<file path="config.mk">
export PLATFORM = asap7
export DESIGN_NAME = adc_sample_conditioner
export DESIGN_NICKNAME = d
export VERILOG_FILES = /design/src/rtl/eq_pkg.sv /design/src/rtl/adc_sample_conditioner_sync_fifo.sv /design/src/rtl/adc_sample_conditioner.sv
export SDC_FILE = /design/constraint.sdc
export NUM_CORES = 1
export LEC_CHECK = 0
export ABC_CLOCK_PERIOD_IN_PS = 665
export BUFFER_PORTS_ARGS = -buffer_cell BUFx2_ASAP7_75t_R
export CORE_ASPECT_RATIO = 0.7
export CORE_UTILIZATION = 50
export CORNER = TC
export DETAILED_ROUTE_END_ITERATION = 6
export PLACE_DENSITY = 0.68
export SYNTH_ARGS = -nofsm -noshare
export SYNTH_HDL_FRONTEND = slang
export SYNTH_SLANG_ARGS = --single-unit
</file>
<file path="constraint.sdc">
# times in ps, capacitances in fF
create_clock -name clk -period 665 [get_ports clk]
set_clock_uncertainty 20 [all_clocks]
set_input_delay 0 -clock clk [delete_from_list [all_inputs] [get_ports clk]]
set_output_delay 0 -clock clk [all_outputs]
set_load 1 [all_outputs]
</file>
<file path="src/rtl/eq_pkg.sv">
// Shared definitions for the ADC -> equalizer -> DAC sample path.
// Holds the ADC word width and the offset-binary to two's-complement mapping.
package eq_pkg;

  localparam int ADC_W     = 12;
  localparam int MAX_OUT_W = 24;

  // Flipping the MSB turns offset binary into two's complement; the shift
  // left-justifies the word so it reads as Q1.(out_w-1) in the low out_w bits.
  function automatic logic [MAX_OUT_W-1:0] offset_to_q(
    input logic [ADC_W-1:0] data,
    input int               out_w
  );
    logic [MAX_OUT_W-1:0] word;
    word = MAX_OUT_W'({~data[ADC_W-1], data[ADC_W-2:0]});
    return word << (out_w - ADC_W);
  endfunction

endpackage

</file>
<file path="src/rtl/adc_sample_conditioner_sync_fifo.sv">
// Single-clock FIFO with a combinational head read and an occupancy count.
// The caller must only push when there is room, or when a pop happens in the same cycle.
module sync_fifo #(
  parameter int WIDTH = 16,
  parameter int DEPTH = 8,
  localparam int AW   = $clog2(DEPTH),
  localparam int LW   = AW + 1
) (
  input  logic             clk,
  input  logic             rst,
  input  logic             push,
  input  logic             pop,
  input  logic [WIDTH-1:0] din,
  output logic [WIDTH-1:0] dout,
  output logic [LW-1:0]    level,
  output logic             full,
  output logic             empty
);

  logic [WIDTH-1:0] mem [DEPTH];
  logic [AW-1:0]    wr_ptr;
  logic [AW-1:0]    rd_ptr;

  // NOTE: storage has no reset; level gates every read, so stale words are never visible.
  always_ff @(posedge clk) begin
    if (push) mem[wr_ptr] <= din;
  end

  // DEPTH is a power of two, so the pointers wrap on their own.
  always_ff @(posedge clk or posedge rst) begin
    if (rst) begin
      wr_ptr <= '0;
      rd_ptr <= '0;
      level  <= '0;
    end else begin
      if (push) wr_ptr <= wr_ptr + 1'b1;
      if (pop)  rd_ptr <= rd_ptr + 1'b1;
      case ({push, pop})
        2'b10:   level <= level + 1'b1;
        2'b01:   level <= level - 1'b1;
        default: level <= level;
      endcase
    end
  end

  assign dout  = mem[rd_ptr];
  assign full  = (level == LW'(DEPTH));
  assign empty = (level == '0);

endmodule

</file>
<file path="src/rtl/adc_sample_conditioner.sv">
// Captures one ADC conversion per rx_done rising edge, converts it to left-justified
// two's complement and queues it for the equalizer over a valid/ready handshake.
module adc_sample_conditioner
  import eq_pkg::*;
#(
  parameter int OUT_W = 16,
  parameter int DEPTH = 8,
  localparam int LW   = $clog2(DEPTH) + 1
) (
  input  logic             clk,
  input  logic             rst,
  input  logic             en,
  input  logic             rx_done,
  input  logic [ADC_W-1:0] data_in,
  output logic             out_valid,
  input  logic             out_ready,
  output logic [OUT_W-1:0] out_data,
  output logic [LW-1:0]    level,
  output logic             overflow,
  input  logic             clr_ovf
);

  logic             rx_done_q;
  logic             push_req;
  logic             push;
  logic             pop;
  logic             drop;
  logic             full;
  logic             empty;
  logic [OUT_W-1:0] sample;
  logic [OUT_W-1:0] head;
  logic [MAX_OUT_W-1:0] sample_wide;

  // rx_done is a level; tracking it regardless of en means a rise missed while
  // disabled is not picked up later when en goes high.
  always_ff @(posedge clk or posedge rst) begin
    if (rst) rx_done_q <= 1'b0;
    else     rx_done_q <= rx_done;
  end

  assign push_req = en && rx_done && !rx_done_q;
  assign pop      = out_valid && out_ready;
  assign push     = push_req && (!full || pop);
  assign drop     = push_req && !push;

  assign sample_wide = offset_to_q(data_in, OUT_W);
  assign sample      = sample_wide[OUT_W-1:0];

  // A fresh drop outranks a clear in the same cycle so no loss goes unreported.
  always_ff @(posedge clk or posedge rst) begin
    if (rst)          overflow <= 1'b0;
    else if (drop)    overflow <= 1'b1;
    else if (clr_ovf) overflow <= 1'b0;
  end

  sync_fifo #(
    .WIDTH (OUT_W),
    .DEPTH (DEPTH)
  ) u_fifo (
    .clk   (clk),
    .rst   (rst),
    .push  (push),
    .pop   (pop),
    .din   (sample),
    .dout  (head),
    .level (level),
    .full  (full),
    .empty (empty)
  );

  assign out_valid = !empty;
  assign out_data  = empty ? '0 : head;

endmodule

</file>
# After elaboration in Yosys (flattened, before gate mapping)

Memories as Yosys holds them, arrays and structs flattened.
Cells that the tools add are included.

Register bits after elaboration: 12
Memories kept: 1
Memory bits (writable): 96

Eq/ne operators: 3
Mux-type cells: 6
$add $sub $neg: 4
Reduce and logical (&&, ||, !) cells: 13
Bitwise logic cells: 1

Memories:

| name       | words | bits a word | rd ports | clocked after memory_dff | wr ports | RTL line                               | text |
|---|---|---|---|---|---|---|---|
| u_fifo.mem | 8     | 12          | 1        | 0                        | 1        | adc_sample_conditioner_sync_fifo.sv:20 | `logic [WIDTH-1:0] mem [DEPTH];` |

Operators with widths:

| operator              | count |
|---|---|
| $mux W16              | 1 |
| $pmux W4 S2           | 1 |
| $add A3 B1 Y3 const B | 2 |
| $logic_and A1 B1 Y1   | 5 |
| $add A4 B1 Y4 const B | 1 |
| $eq A4 B4 Y1 const B  | 1 |
| $logic_not A1 Y1      | 4 |
| $logic_not A4 Y1      | 1 |
| $mux W1               | 4 |
| $reduce_bool A2 Y1    | 2 |
| $sub A4 B1 Y4 const B | 1 |
| $eq A2 B1 Y1 const B  | 1 |
| $eq A2 B2 Y1 const B  | 1 |
| $logic_or A1 B1 Y1    | 1 |
| $not A1 Y1            | 1 |

# Longest topological paths before layout

Gate-level depths: netlist (run 1).

Word-level depth: 8
Mapped depth: 9
Mapped depth without buffers: 8

# By module

Synthesis (run 1) repeated with hierarchy kept, for this count alone.

Cells, all modules: 730
Area total of the unflattened synthesis: 94.406 um2

Modules (own cells, without submodules):

| module                 | cells each | sequential area each (um2) | area each (um2) | instances |
|---|---|---|---|---|
| sync_fifo              | 698        | 41.116                     | 91.212          | 1 |
| adc_sample_conditioner | 32         | 0.758                      | 3.193           | 1 |

# Worst setup path after synthesis (run 1)

Ideal clock, no wire load.

Path type: flip-flop to flip-flop
From: register u_fifo.level[0]
To: register u_fifo.level[2]
Buffers on the path: 0
Cell stages (with the launch flop): 9
Data required time: 626.1 ps
Data arrival time: 302.6 ps
Setup slack: 323.5 ps
Period minus slack after synthesis: 341.5 ps
Setup time: 18.9 ps
Cells stage by stage: DFFASRHQNx1 -> AND4x1 -> OR3x1 -> INVx1 -> FAx1 -> INVx1 -> OR4x2 -> OA21x2 -> XNOR2x2

Longest elaborated chain between the ends: 7

Ends and longest elaborated chain:

| what                                                     | RTL line                               | text |
|---|---|---|
| from (decl)                                              | adc_sample_conditioner_sync_fifo.sv:15 | `output logic [LW-1:0] level,` |
| from (signal assigned)                                   | adc_sample_conditioner_sync_fifo.sv:39 | `2'b10: level <= level + 1'b1;` |
| from (signal assigned)                                   | adc_sample_conditioner_sync_fifo.sv:40 | `2'b01: level <= level - 1'b1;` |
| from (signal assigned)                                   | adc_sample_conditioner_sync_fifo.sv:41 | `default: level <= level;` |
| $logic_not A4 Y1                                         | adc_sample_conditioner_sync_fifo.sv:48 | `assign empty = (level == '0);` |
| $logic_not A1 Y1                                         | adc_sample_conditioner.sv:71           | `assign out_valid = !empty;` |
| $logic_and A1 B1 Y1                                      | adc_sample_conditioner.sv:42           | `assign pop = out_valid && out_ready;` |
| $logic_or A1 B1 Y1                                       | adc_sample_conditioner.sv:43           | `assign push = push_req && (!full \|\| pop);` |
| $logic_and A1 B1 Y1                                      | adc_sample_conditioner.sv:43           |  |
| $eq A2 B1 Y1 / $eq A2 B2 Y1 (equally long branches)      | adc_sample_conditioner_sync_fifo.sv:38 | `case ({push, pop})` |
| $pmux W4 S2 / $reduce_bool A2 Y1 (equally long branches) | -                                      |  |

Parallel ways exist; a longest one is shown, timed or not.
A chain may end at the register's enable or synchronous reset.

# Worst setup path after layout (run 1)

From: register u_fifo.rd_ptr[1]
To: output port out_data[15]

Longest elaborated chain between the ends: 2

Ends and longest elaborated chain:

| what                   | RTL line                               | text |
|---|---|---|
| from (decl)            | adc_sample_conditioner_sync_fifo.sv:22 | `logic [AW-1:0] rd_ptr;` |
| from (signal assigned) | adc_sample_conditioner_sync_fifo.sv:37 | `if (pop) rd_ptr <= rd_ptr + 1'b1;` |
| $mem_v2 Z8 W12         | -                                      |  |
| $mux W16               | adc_sample_conditioner.sv:72           | `assign out_data = empty ? '0 : head;` |
| to (decl)              | adc_sample_conditioner.sv:17           | `output logic [OUT_W-1:0] out_data,` |

No other way between the ends.

==> results of run 1 <==
==> cell usage after synthesis <==
| master | n | share of area |
|---|---|---|
| INVx1 | 99 | 0.054 |
| DFFHQNx1 | 96 | 0.35 |
| AND3x1 | 84 | 0.092 |
| AO21x2 | 63 | 0.081 |
| NAND2x1 | 62 | 0.068 |
| OA211x2 | 53 | 0.077 |
| OR3x1 | 26 | 0.028 |
| BUFx2 | 24 | 0.022 |
| OA21x2 | 19 | 0.024 |
| AO21x1 | 18 | 0.020 |
| NOR2x1 | 14 | 0.015 |
| BUFx3 | 12 | 0.013 |
| DFFASRHQNx1 | 12 | 0.057 |
| BUFx6f | 10 | 0.018 |
| XNOR2x2 | 7 | 0.014 |
| AOI21x1 | 6 | 0.0088 |
| NAND2x2 | 5 | 0.0091 |
| BUFx12f | 4 | 0.013 |
| AND2x2 | 2 | 0.0022 |
| BUFx4f | 2 | 0.0029 |
| OAI21x1 | 2 | 0.0029 |
| OR2x2 | 2 | 0.0022 |
| AND2x4 | 1 | 0.0018 |
| AND3x2 | 1 | 0.0013 |
| AND4x1 | 1 | 0.0013 |
| AND5x1 | 1 | 0.0015 |
| AO211x2 | 1 | 0.0029 |
| AO32x1 | 1 | 0.0015 |
| FAx1 | 1 | 0.0026 |
| NAND3x1 | 1 | 0.0020 |
| NAND3x2 | 1 | 0.0037 |
| OA33x2 | 1 | 0.0018 |
| OR4x1 | 1 | 0.0013 |
| OR4x2 | 1 | 0.0015 |
| TIEHIx1 | 1 | 0.00055 |
| TIELOx1 | 1 | 0.00055 |
==> cells in the final DEF (no fill, tap or decap), drive strengths merged <==
cell type  netlist  routed
NAND3            2       2
AO211            1       1
AOI21            6       6
AO21            81      81
AND2             3       3
FA               1       1
OA211           53      53
TIEHI            1      12
OA21            19      19
OA33             1       1
DFFASRHQN       12      12
AND3            85      85
NOR2            14      14
BUF             52     135
DFFHQN          96      96
OR2              2       2
NAND2           67      67
OR3             26      26
AO32             1       1
AND4             1       1
OR4              2       2
AND5             1       1
XNOR2            7       7
OAI21            2       2
TIELO            1       4
INV             99     102
==> worst max-delay path, stage by stage, from the launching register on <==
cell	delay, ps
DFFASRHQNx1	151
INVx1	115
OA211x2	77
OR3x1	30
OA211x2	36
BUFx2	21
==> how the worst min path moves through the flow <==
stage / end / from / slack [ps]
detailed placement: rx_done_q$_DFF_PP0_ / rx_done / -10
global placement: rx_done_q$_DFF_PP0_ / rx_done / -11
CTS: rx_done_q$_DFF_PP0_ / rst / 0.2
finish: u_fifo.wr_ptr[0]$_DFFE_PP0P_ / rst / 5
global route: u_fifo.wr_ptr[0]$_DFFE_PP0P_ / rst / 2
floorplan: rx_done_q$_DFF_PP0_ / rx_done / -30
==> cell families after synthesis <==
logic type / Yosys count
compound gates: 164
xor+xnor: 7
fa+ha+maj: 1
buf+inv: 151
flops: 108
other cells: 2
simple gates: 203
==> routing by layer <==
metal / wire [µm] / global-route usage / share of wire / vias up
M5: 42 / 0.0220 / 0.025 / 0
M1: - / - / - / 2275
M3: 787 / 0.181 / 0.46 / 414
M2: 702 / 0.240 / 0.41 / 3160
M6: 0 / 0 / 0 / 0
M4: 169 / 0.0234 / 0.099 / 51
M7: 0 / 0 / 0 / -
==> repair_timing <==
item                                    CTS  global route
hold endpoints to repair                116             0
endpoints found under the setup margin    0             0
setup buffers                             0             0
resized for setup                         0             0
hold buffers                             85             0
==> state kept, by name, indices dropped and copies added (netlist names) <==
register / count
u_fifo.wr_ptr: 3
u_fifo.level: 4
overflow: 1
rx_done_q: 1
u_fifo.mem: 96
u_fifo.rd_ptr: 3
==> power breakdown <==
| group | internal, µW | switching (µW) |
|---|---|---|
| clock network | 65.5 | 68.7 |
| logic | 264 | 200 |
| registers | 344 | 83.6 |
| total | 674 | 352 |
==> stage by stage <==
step | util | area, µm² | hold WS [ps] | setup WS [ps]
6_report | 0.573 | 88.6 | 4.90 | 144
5_1_grt | 0.573 | 88.6 | 2.18 | 122
4_1_cts | 0.573 | 88.6 | 0.201 | 150
3_5_place_dp | 0.518 | 80.0 | -10.1 | 231
3_3_place_gp | 0.518 | 80.0 | -10.6 | 233
2_1_floorplan | - | 80.5 | -30.4 | 323
==> layout make-up <==
type / count / area share
Multi-Input combinational cell: 375 / 0.422
Clock inverter: 3 / 0.00395
Tap cell: 76 / 0.0250
Tie cell: 16 / 0.00790
Clock buffer: 13 / 0.0234
Inverter: 99 / 0.0489
Sequential cell: 108 / 0.367
Timing Repair Buffer: 122 / 0.102
==> run metrics, run 1 <==
status finished, final reports clean; RSZ-0062 raised after global routing no; first-pass GRT wire length 2.66 mm; flop-to-flop setup slack 296 ps; nets 750; global placement routability congestion around 0.59; Final min period roughly 520 ps; Routed WL around 1.7 mm; wire per inst roughly 2.1 µm; Reg area around 33 µm²; via count 5900; full die area approximately 220 µm²; Finished Layout Cells just over 800; simple-gate share of the synthesized area 0.231; synthesized area per cell 0.126 µm²; Antenna Diode Count 0; IO buf count 35; R2R Path Start u_fifo.level[0]$_DFFE_PP0P_; startpoint types flip-flop; Final Hold Viols 0; PwrDens approximately 12000 nW/µm²; #FFs+latches synth 108; CP Class flip-flop to primary output; Clock Sinks roughly 110; CP endpoint kind primary output; Synth warnings 1; TritonCTS clock tree built; Iteration-0 DRC Markers roughly 170; area share of xor/xnor cells in the synthesized design 0.0141; Fmax achieved about 1.9 GHz; fin crit share 0.783; drt drc 0; Worst setup endpoint out_data[15]; Worst VDD drop around 0.0034 V; gr usage total 0.0954; worst slew pin tran about 270 ps; library cells used by synthesis 36; crit path max fanout 30; layout cell share with drive strength beyond 1 0.401; vias in the first global route between 5000 and 6000; CP Launch Point u_fifo.rd_ptr[1]$_DFFE_PP0P_; Mapped Area ~80 µm²; Vias/cell a little over 7; buffer depth of the longest clock path 2; Clock Latency Late Sink between 60 and 70 ps; Pins Over Slew Limit 0; worst flop-to-flop path endpoint u_fifo.level[2]$_DFFE_PP0P_; Pwr Total 1030 µW; final setup violation count 0; Compound-Gate Fraction of Synth Area 0.220; Req. time, crit path about 650 ps; htree depth 3; area of the multi-input gates approximately 37 µm²; core area approximately 150 µm²; P&R area growth vs syn 11.0%; Hold Crit Class input pin to async pin; sequential area share after synthesis 0.407; io pins 40; antenna-violating nets left 0; Lkg Pwr ~0.073 µW; DIE WIDTH between 15 and 20 µm; r2r worst-path depth 8; max-cap viol count 0; Critical Path AT between 500 and 600 ps; Placed Instances 711; post-synthesis adder-cell area fraction 0.00256; TNS Setup 0 ps; Reg clk slew, reported paths ~32 ps; largest net degree at the start of global routing around 50; largest family of logic cells by synthesized area simple AND/OR/NAND/NOR gates; DRT Pass-1 Iters 4; root buf cell BUFx4; initial core utilization 0.517; Num CTS Buffers 9; Mapped Cells around 640; Rows 38; total global routing overflow 0; fillcell total just over 800; Slew headroom 0.164; Chip Height 12.6 µm; post-DP HPWL roughly 1 mm
Power figures use the tool's default switching activity.
==> inputs of run 2 (changes only) <==
--- a/config.mk
+++ b/config.mk
@@ -5,7 +5,7 @@
 export SDC_FILE = /design/constraint.sdc
 export NUM_CORES = 1
 export LEC_CHECK = 0
-export ABC_CLOCK_PERIOD_IN_PS = 665
+export ABC_CLOCK_PERIOD_IN_PS = 490
 export BUFFER_PORTS_ARGS = -buffer_cell BUFx2_ASAP7_75t_R
 export CORE_ASPECT_RATIO = 0.7
 export CORE_UTILIZATION = 50
==> constraint.sdc (replaced) <==
# times in ps, capacitances in fF
create_clock -name clk -period 490 [get_ports clk]
set_clock_uncertainty 20 [all_clocks]
set_input_delay 0 -clock clk [delete_from_list [all_inputs] [get_ports clk]]
set_output_delay 0 -clock clk [all_outputs]
set_load 1 [all_outputs]
==> run metrics, run 2 (synthesis results as in run 1) <==
status finished, final reports clean; drt drc 0; P&R area growth vs syn 10.1%; TritonCTS clock tree built; fillcell total slightly above 800; final setup violation count 0; Pwr Total around 1400 µW; CP Launch Point u_fifo.rd_ptr[0]$_DFFE_PP0P_; commonest non-fill, non-tap cell in the layout BUFx2; DRT Pass-1 Iters 2; Worst path slowest cell DFFASRHQNx1; register name with the most flops u_fifo.mem; CP endpoint kind primary output; Pins Over Slew Limit 0; final setup margin between 90 and 100 ps; full die area 215 µm²; nets around 750; RSZ-0062 raised after global routing no; layout cell share with drive strength beyond 1 0.400; vias in the first global route 5162; CP Class flip-flop to primary output; Slew headroom 0.435; Num CTS Buffers 9; Hold WS ~8.1 ps; Largest stage delay, worst path around 63 ps; Critical Path AT approximately 370 ps; Vias/cell 7.20; worst flop-to-flop path endpoint u_fifo.mem[0][11]$_DFFE_PP_; Clock Sinks about 110; Iteration-0 DRC Markers about 130; global placement routability congestion about 0.57; CTS Hold Bufs 84; gr usage total 0.0950; Chip Height roughly 13 µm; post-DP HPWL 1.03 mm; Lkg Pwr around 0.07 µW; max reg flops 96; Fmax achieved about 2.5 GHz; first-pass GRT wire length about 2.6 mm; Placed Instances around 700; Reg clk slew, reported paths 29 ps; Rows 38; via count approximately 5800; Routed WL between 1.5 and 2 mm; max-cap viol count 0; antenna-violating nets left 0; biggest regs u_fifo.mem: 96 flops, u_fifo.level: 4 flops; post-CTS setup repair buffer count 0; worst slew pin tran roughly 180 ps; TNS Setup 0 ps; WHS Endpoint u_fifo.level[1]$_DFFE_PP0P_; worst hold start en; Finished Layout Cells 811; most frequent cells in the layout BUFx2, INVx1, DFFHQNx1, AND3x1, AO21x2; Crit path top cell by count OA211x2; Antenna Diode Count 0; largest net degree at the start of global routing just under 100; fin crit share 0.805; R2R Path Start u_fifo.wr_ptr[2]$_DFFE_PP0P_; Hold Path Stages 7; Worst VDD drop 0.00432 V; Final min period around 390 ps; root buf cell BUFx4; dpl ws ~130 ps; Clock Latency Late Sink roughly 68 ps; # resized after CTS 0; Final Hold Viols 0; Hold Crit Class input pin to flip-flop; IO buf count 35; buffer depth of the longest clock path 2; DIE WIDTH around 17 µm; startpoint types flip-flop; htree depth 3; wire per inst just over 2 µm; total global routing overflow 0; initial core utilization 0.517; PwrDens ~15000 nW/µm²; flop-to-flop setup slack approximately 120 ps; crit path max fanout 96; io pins 40; critical path cell sequence BUFx6f, INVx1, OA211x2, AO21x1, OA211x2, BUFx2; r2r worst-path depth 6; Req. time, crit path ~470 ps; core area ~150 µm²
## run 2: metal layers
layer  GRT usage  vias up  routed length, µm
M1             -     2272                  -
M2         0.224     3152                653
M3         0.188      370                813
M4        0.0334       44                179
M5        0.0165        0                 30
M6             0        0                  0
M7             0        -                  0
## run 2: critical path: cells and delay by family, from the launching register on
family / cells / cell delay (ps)
compound gates: 3 / 103
flops: 1 / 63
buf+inv: 3 / 114
## run 2: report_power, final
group          switching, µW  leakage [µW]  internal (µW)
Sequential              90.1        0.0239            467
Clock                   86.2       0.00234           65.4
Combinational            294        0.0455            355
## run 2: area by class of cell
type	count	area, µm²	area share
clock buffer	14	1.69	0.0192
clock inverter	2	0.175	0.00199
inverter	99	4.33	0.0492
multi-input combinational	375	37.4	0.425
sequential	108	32.5	0.370
tap	76	2.22	0.0252
tie	16	0.700	0.00796
timing repair buffer	121	8.91	0.101
## run 2: stage by stage
step,utilization,area (µm²)
floorplan,-,80.5
global placement,0.517,79.9
detailed placement,0.517,79.9
CTS,0.569,87.9
global route,0.569,87.9
finish,0.569,87.9
## run 2: how the worst max path moves through the flow
stage                                   to  slack, ps  cells past startpoint
4_1_cts                       out_data[15]        103                      6
3_3_place_gp   u_fifo.level[2]$_DFFE_PP0P_        142                      8
3_5_place_dp   u_fifo.level[2]$_DFFE_PP0P_        134                      8
6_report                      out_data[15]         95                      6
2_1_floorplan  u_fifo.level[2]$_DFFE_PP0P_        148                      8
5_1_grt                       out_data[15]         80                      6
==> inputs of run 3 (changes only) <==
--- a/config.mk
+++ b/config.mk
@@ -5,7 +5,7 @@
 export SDC_FILE = /design/constraint.sdc
 export NUM_CORES = 1
 export LEC_CHECK = 0
-export ABC_CLOCK_PERIOD_IN_PS = 490
+export ABC_CLOCK_PERIOD_IN_PS = 400
 export BUFFER_PORTS_ARGS = -buffer_cell BUFx2_ASAP7_75t_R
 export CORE_ASPECT_RATIO = 0.7
 export CORE_UTILIZATION = 50
==> constraint.sdc (replaced) <==
# times in ps, capacitances in fF
create_clock -name clk -period 400 [get_ports clk]
set_clock_uncertainty 20 [all_clocks]
set_input_delay 0 -clock clk [delete_from_list [all_inputs] [get_ports clk]]
set_output_delay 0 -clock clk [all_outputs]
set_load 1 [all_outputs]
==> run metrics, run 3 (synthesis results as in run 1) <==
status finished, final reports clean; full die area between 200 and 250 µm²; P&R area growth vs syn 11.8%; worst slew pin tran roughly 160 ps; nets around 760; Critical Path AT about 360 ps; DRT Pass-1 Iters 4; fin crit share 0.949; Hold Crit Class input pin to flip-flop; RSZ-0062 raised after global routing no; Pins Over Slew Limit 0; DIE WIDTH roughly 17 µm; Reg clk slew, reported paths 34 ps; IO buf count 35; Chip Height between 10 and 15 µm; Worst VDD drop 0.00595 V; core area ~150 µm²; Lkg Pwr between 0.07 and 0.08 µW; commonest non-fill, non-tap cell in the layout BUFx2; max reg flops 96; Num CTS Buffers 9; TritonCTS clock tree built; largest net degree at the start of global routing 31; global placement routability congestion 0.586; gr usage total 0.0962; biggest regs u_fifo.mem: 96 flops, u_fifo.level: 4 flops; register name with the most flops u_fifo.mem; Iteration-0 DRC Markers roughly 150; startpoint types flip-flop; Antenna Diode Count 0; Req. time, crit path approximately 380 ps; Fmax achieved about 2.6 GHz; Final min period 380 ps; # resized after CTS 0; CP endpoint kind primary output; antenna-violating nets left 0; M3 GRT Util 0.194; drt drc 0; Clock Latency Late Sink a little under 70 ps; via count 5844; Slew headroom 0.486; buffer depth of the longest clock path 2; Rows 38; Clock Sinks around 110; Vias/cell ~7.1; PwrDens 19000 nW/µm²; vias in the first global route approximately 5400; final setup violation count 0; htree depth 3; GR peak layer M2; GR Layer Usage M4 0.0241; crit path max fanout 13; Routed WL ~1.7 mm; TNS Setup 0 ps; root buf cell BUFx4; io pins 40; post-DP HPWL 1.06 mm; first-pass GRT wire length 2.69 mm; initial core utilization 0.517; post-layout util 0.577; wire per inst 2.08 µm; M2 usage 0.233; most frequent cells in the layout BUFx2, INVx1, DFFHQNx1, AND3x1, AO21x2; max-cap viol count 0; Final Hold Viols 0; total global routing overflow 0; CP Class flip-flop to primary output; layout cell share with drive strength beyond 1 0.410
## run 3: through the flow
step / power (µW) / worst slack [ps] / area, µm² / hold WS (ps) / instances
after floorplan: 1360 / 58.5 / 80.5 / -30.4 / 650
after global placement: 1470 / 51.1 / 80.6 / -10.6 / 718
after detailed placement: 1470 / 45.1 / 80.6 / -10.2 / 718
after CTS: 1690 / 4.18 / 88.9 / 6.36 / 820
after global routing: 1760 / 4.11 / 89.3 / 4.47 / 824
final: 1700 / 20.2 / 89.3 / 6.69 / 824
## run 3: path summary, 6_finish.rpt
kind | slack [ps] | endpoint | start | depth (start not counted)
setup / recovery | 20 | out_data[15] | u_fifo.level[0]$_DFFE_PP0P_ | 4
hold / removal | 7 | u_fifo.mem[7][3]$_DFFE_PP_ | data_in[3] | 6
setup reg to reg | 39 | u_fifo.level[2]$_DFFE_PP0P_ | u_fifo.level[0]$_DFFE_PP0P_ | 8
hold reg to reg | 34 | u_fifo.mem[4][11]$_DFFE_PP_ | u_fifo.mem[4][11]$_DFFE_PP_ | 1
max in group asynchronous | 318 | u_fifo.wr_ptr[1]$_DFFE_PP0P_ | rst | 8
min in group asynchronous | 17 | u_fifo.rd_ptr[1]$_DFFE_PP0P_ | rst | 8
## run 3: timing repair
item,4_1_cts,5_1_grt
setup buffers,0,4
endpoints found under the setup margin,0,10
hold endpoints to repair,116,0
hold buffers,86,0
## run 3: worst max-delay path, stage by stage, from the launching register on
cell,delay (ps)
DFFASRHQNx1,91
AND4x1,56
INVx1,54
OA211x2,66
BUFx2,22
## run 3: area by class of cell
cell class	count	area, µm²
well taps	76	2.22
flip-flops and latches	108	32.5
clock buffers	11	1.47
fillers	827	65.3
inverters	99	4.33
repair buffers	134	10.1
tie cells	16	0.700
multi-input cells	375	37.4
clock inverters	5	0.496
## run 3: report_power, final
part           leakage, µW  total (µW)  internal [µW]  switching, µW
logic               0.0470         831            453            377
clock network      0.00254         193           78.0            115
registers           0.0239         672            572            100
total               0.0735        1700           1100            592
## run 3: per-layer routing
layer / routed length, µm / vias to the layer above
M7: 0 / -
M6: 0 / 0
M5: 29 / 0
M4: 167 / 44
M3: 830 / 335
M2: 690 / 3167
M1: - / 2298
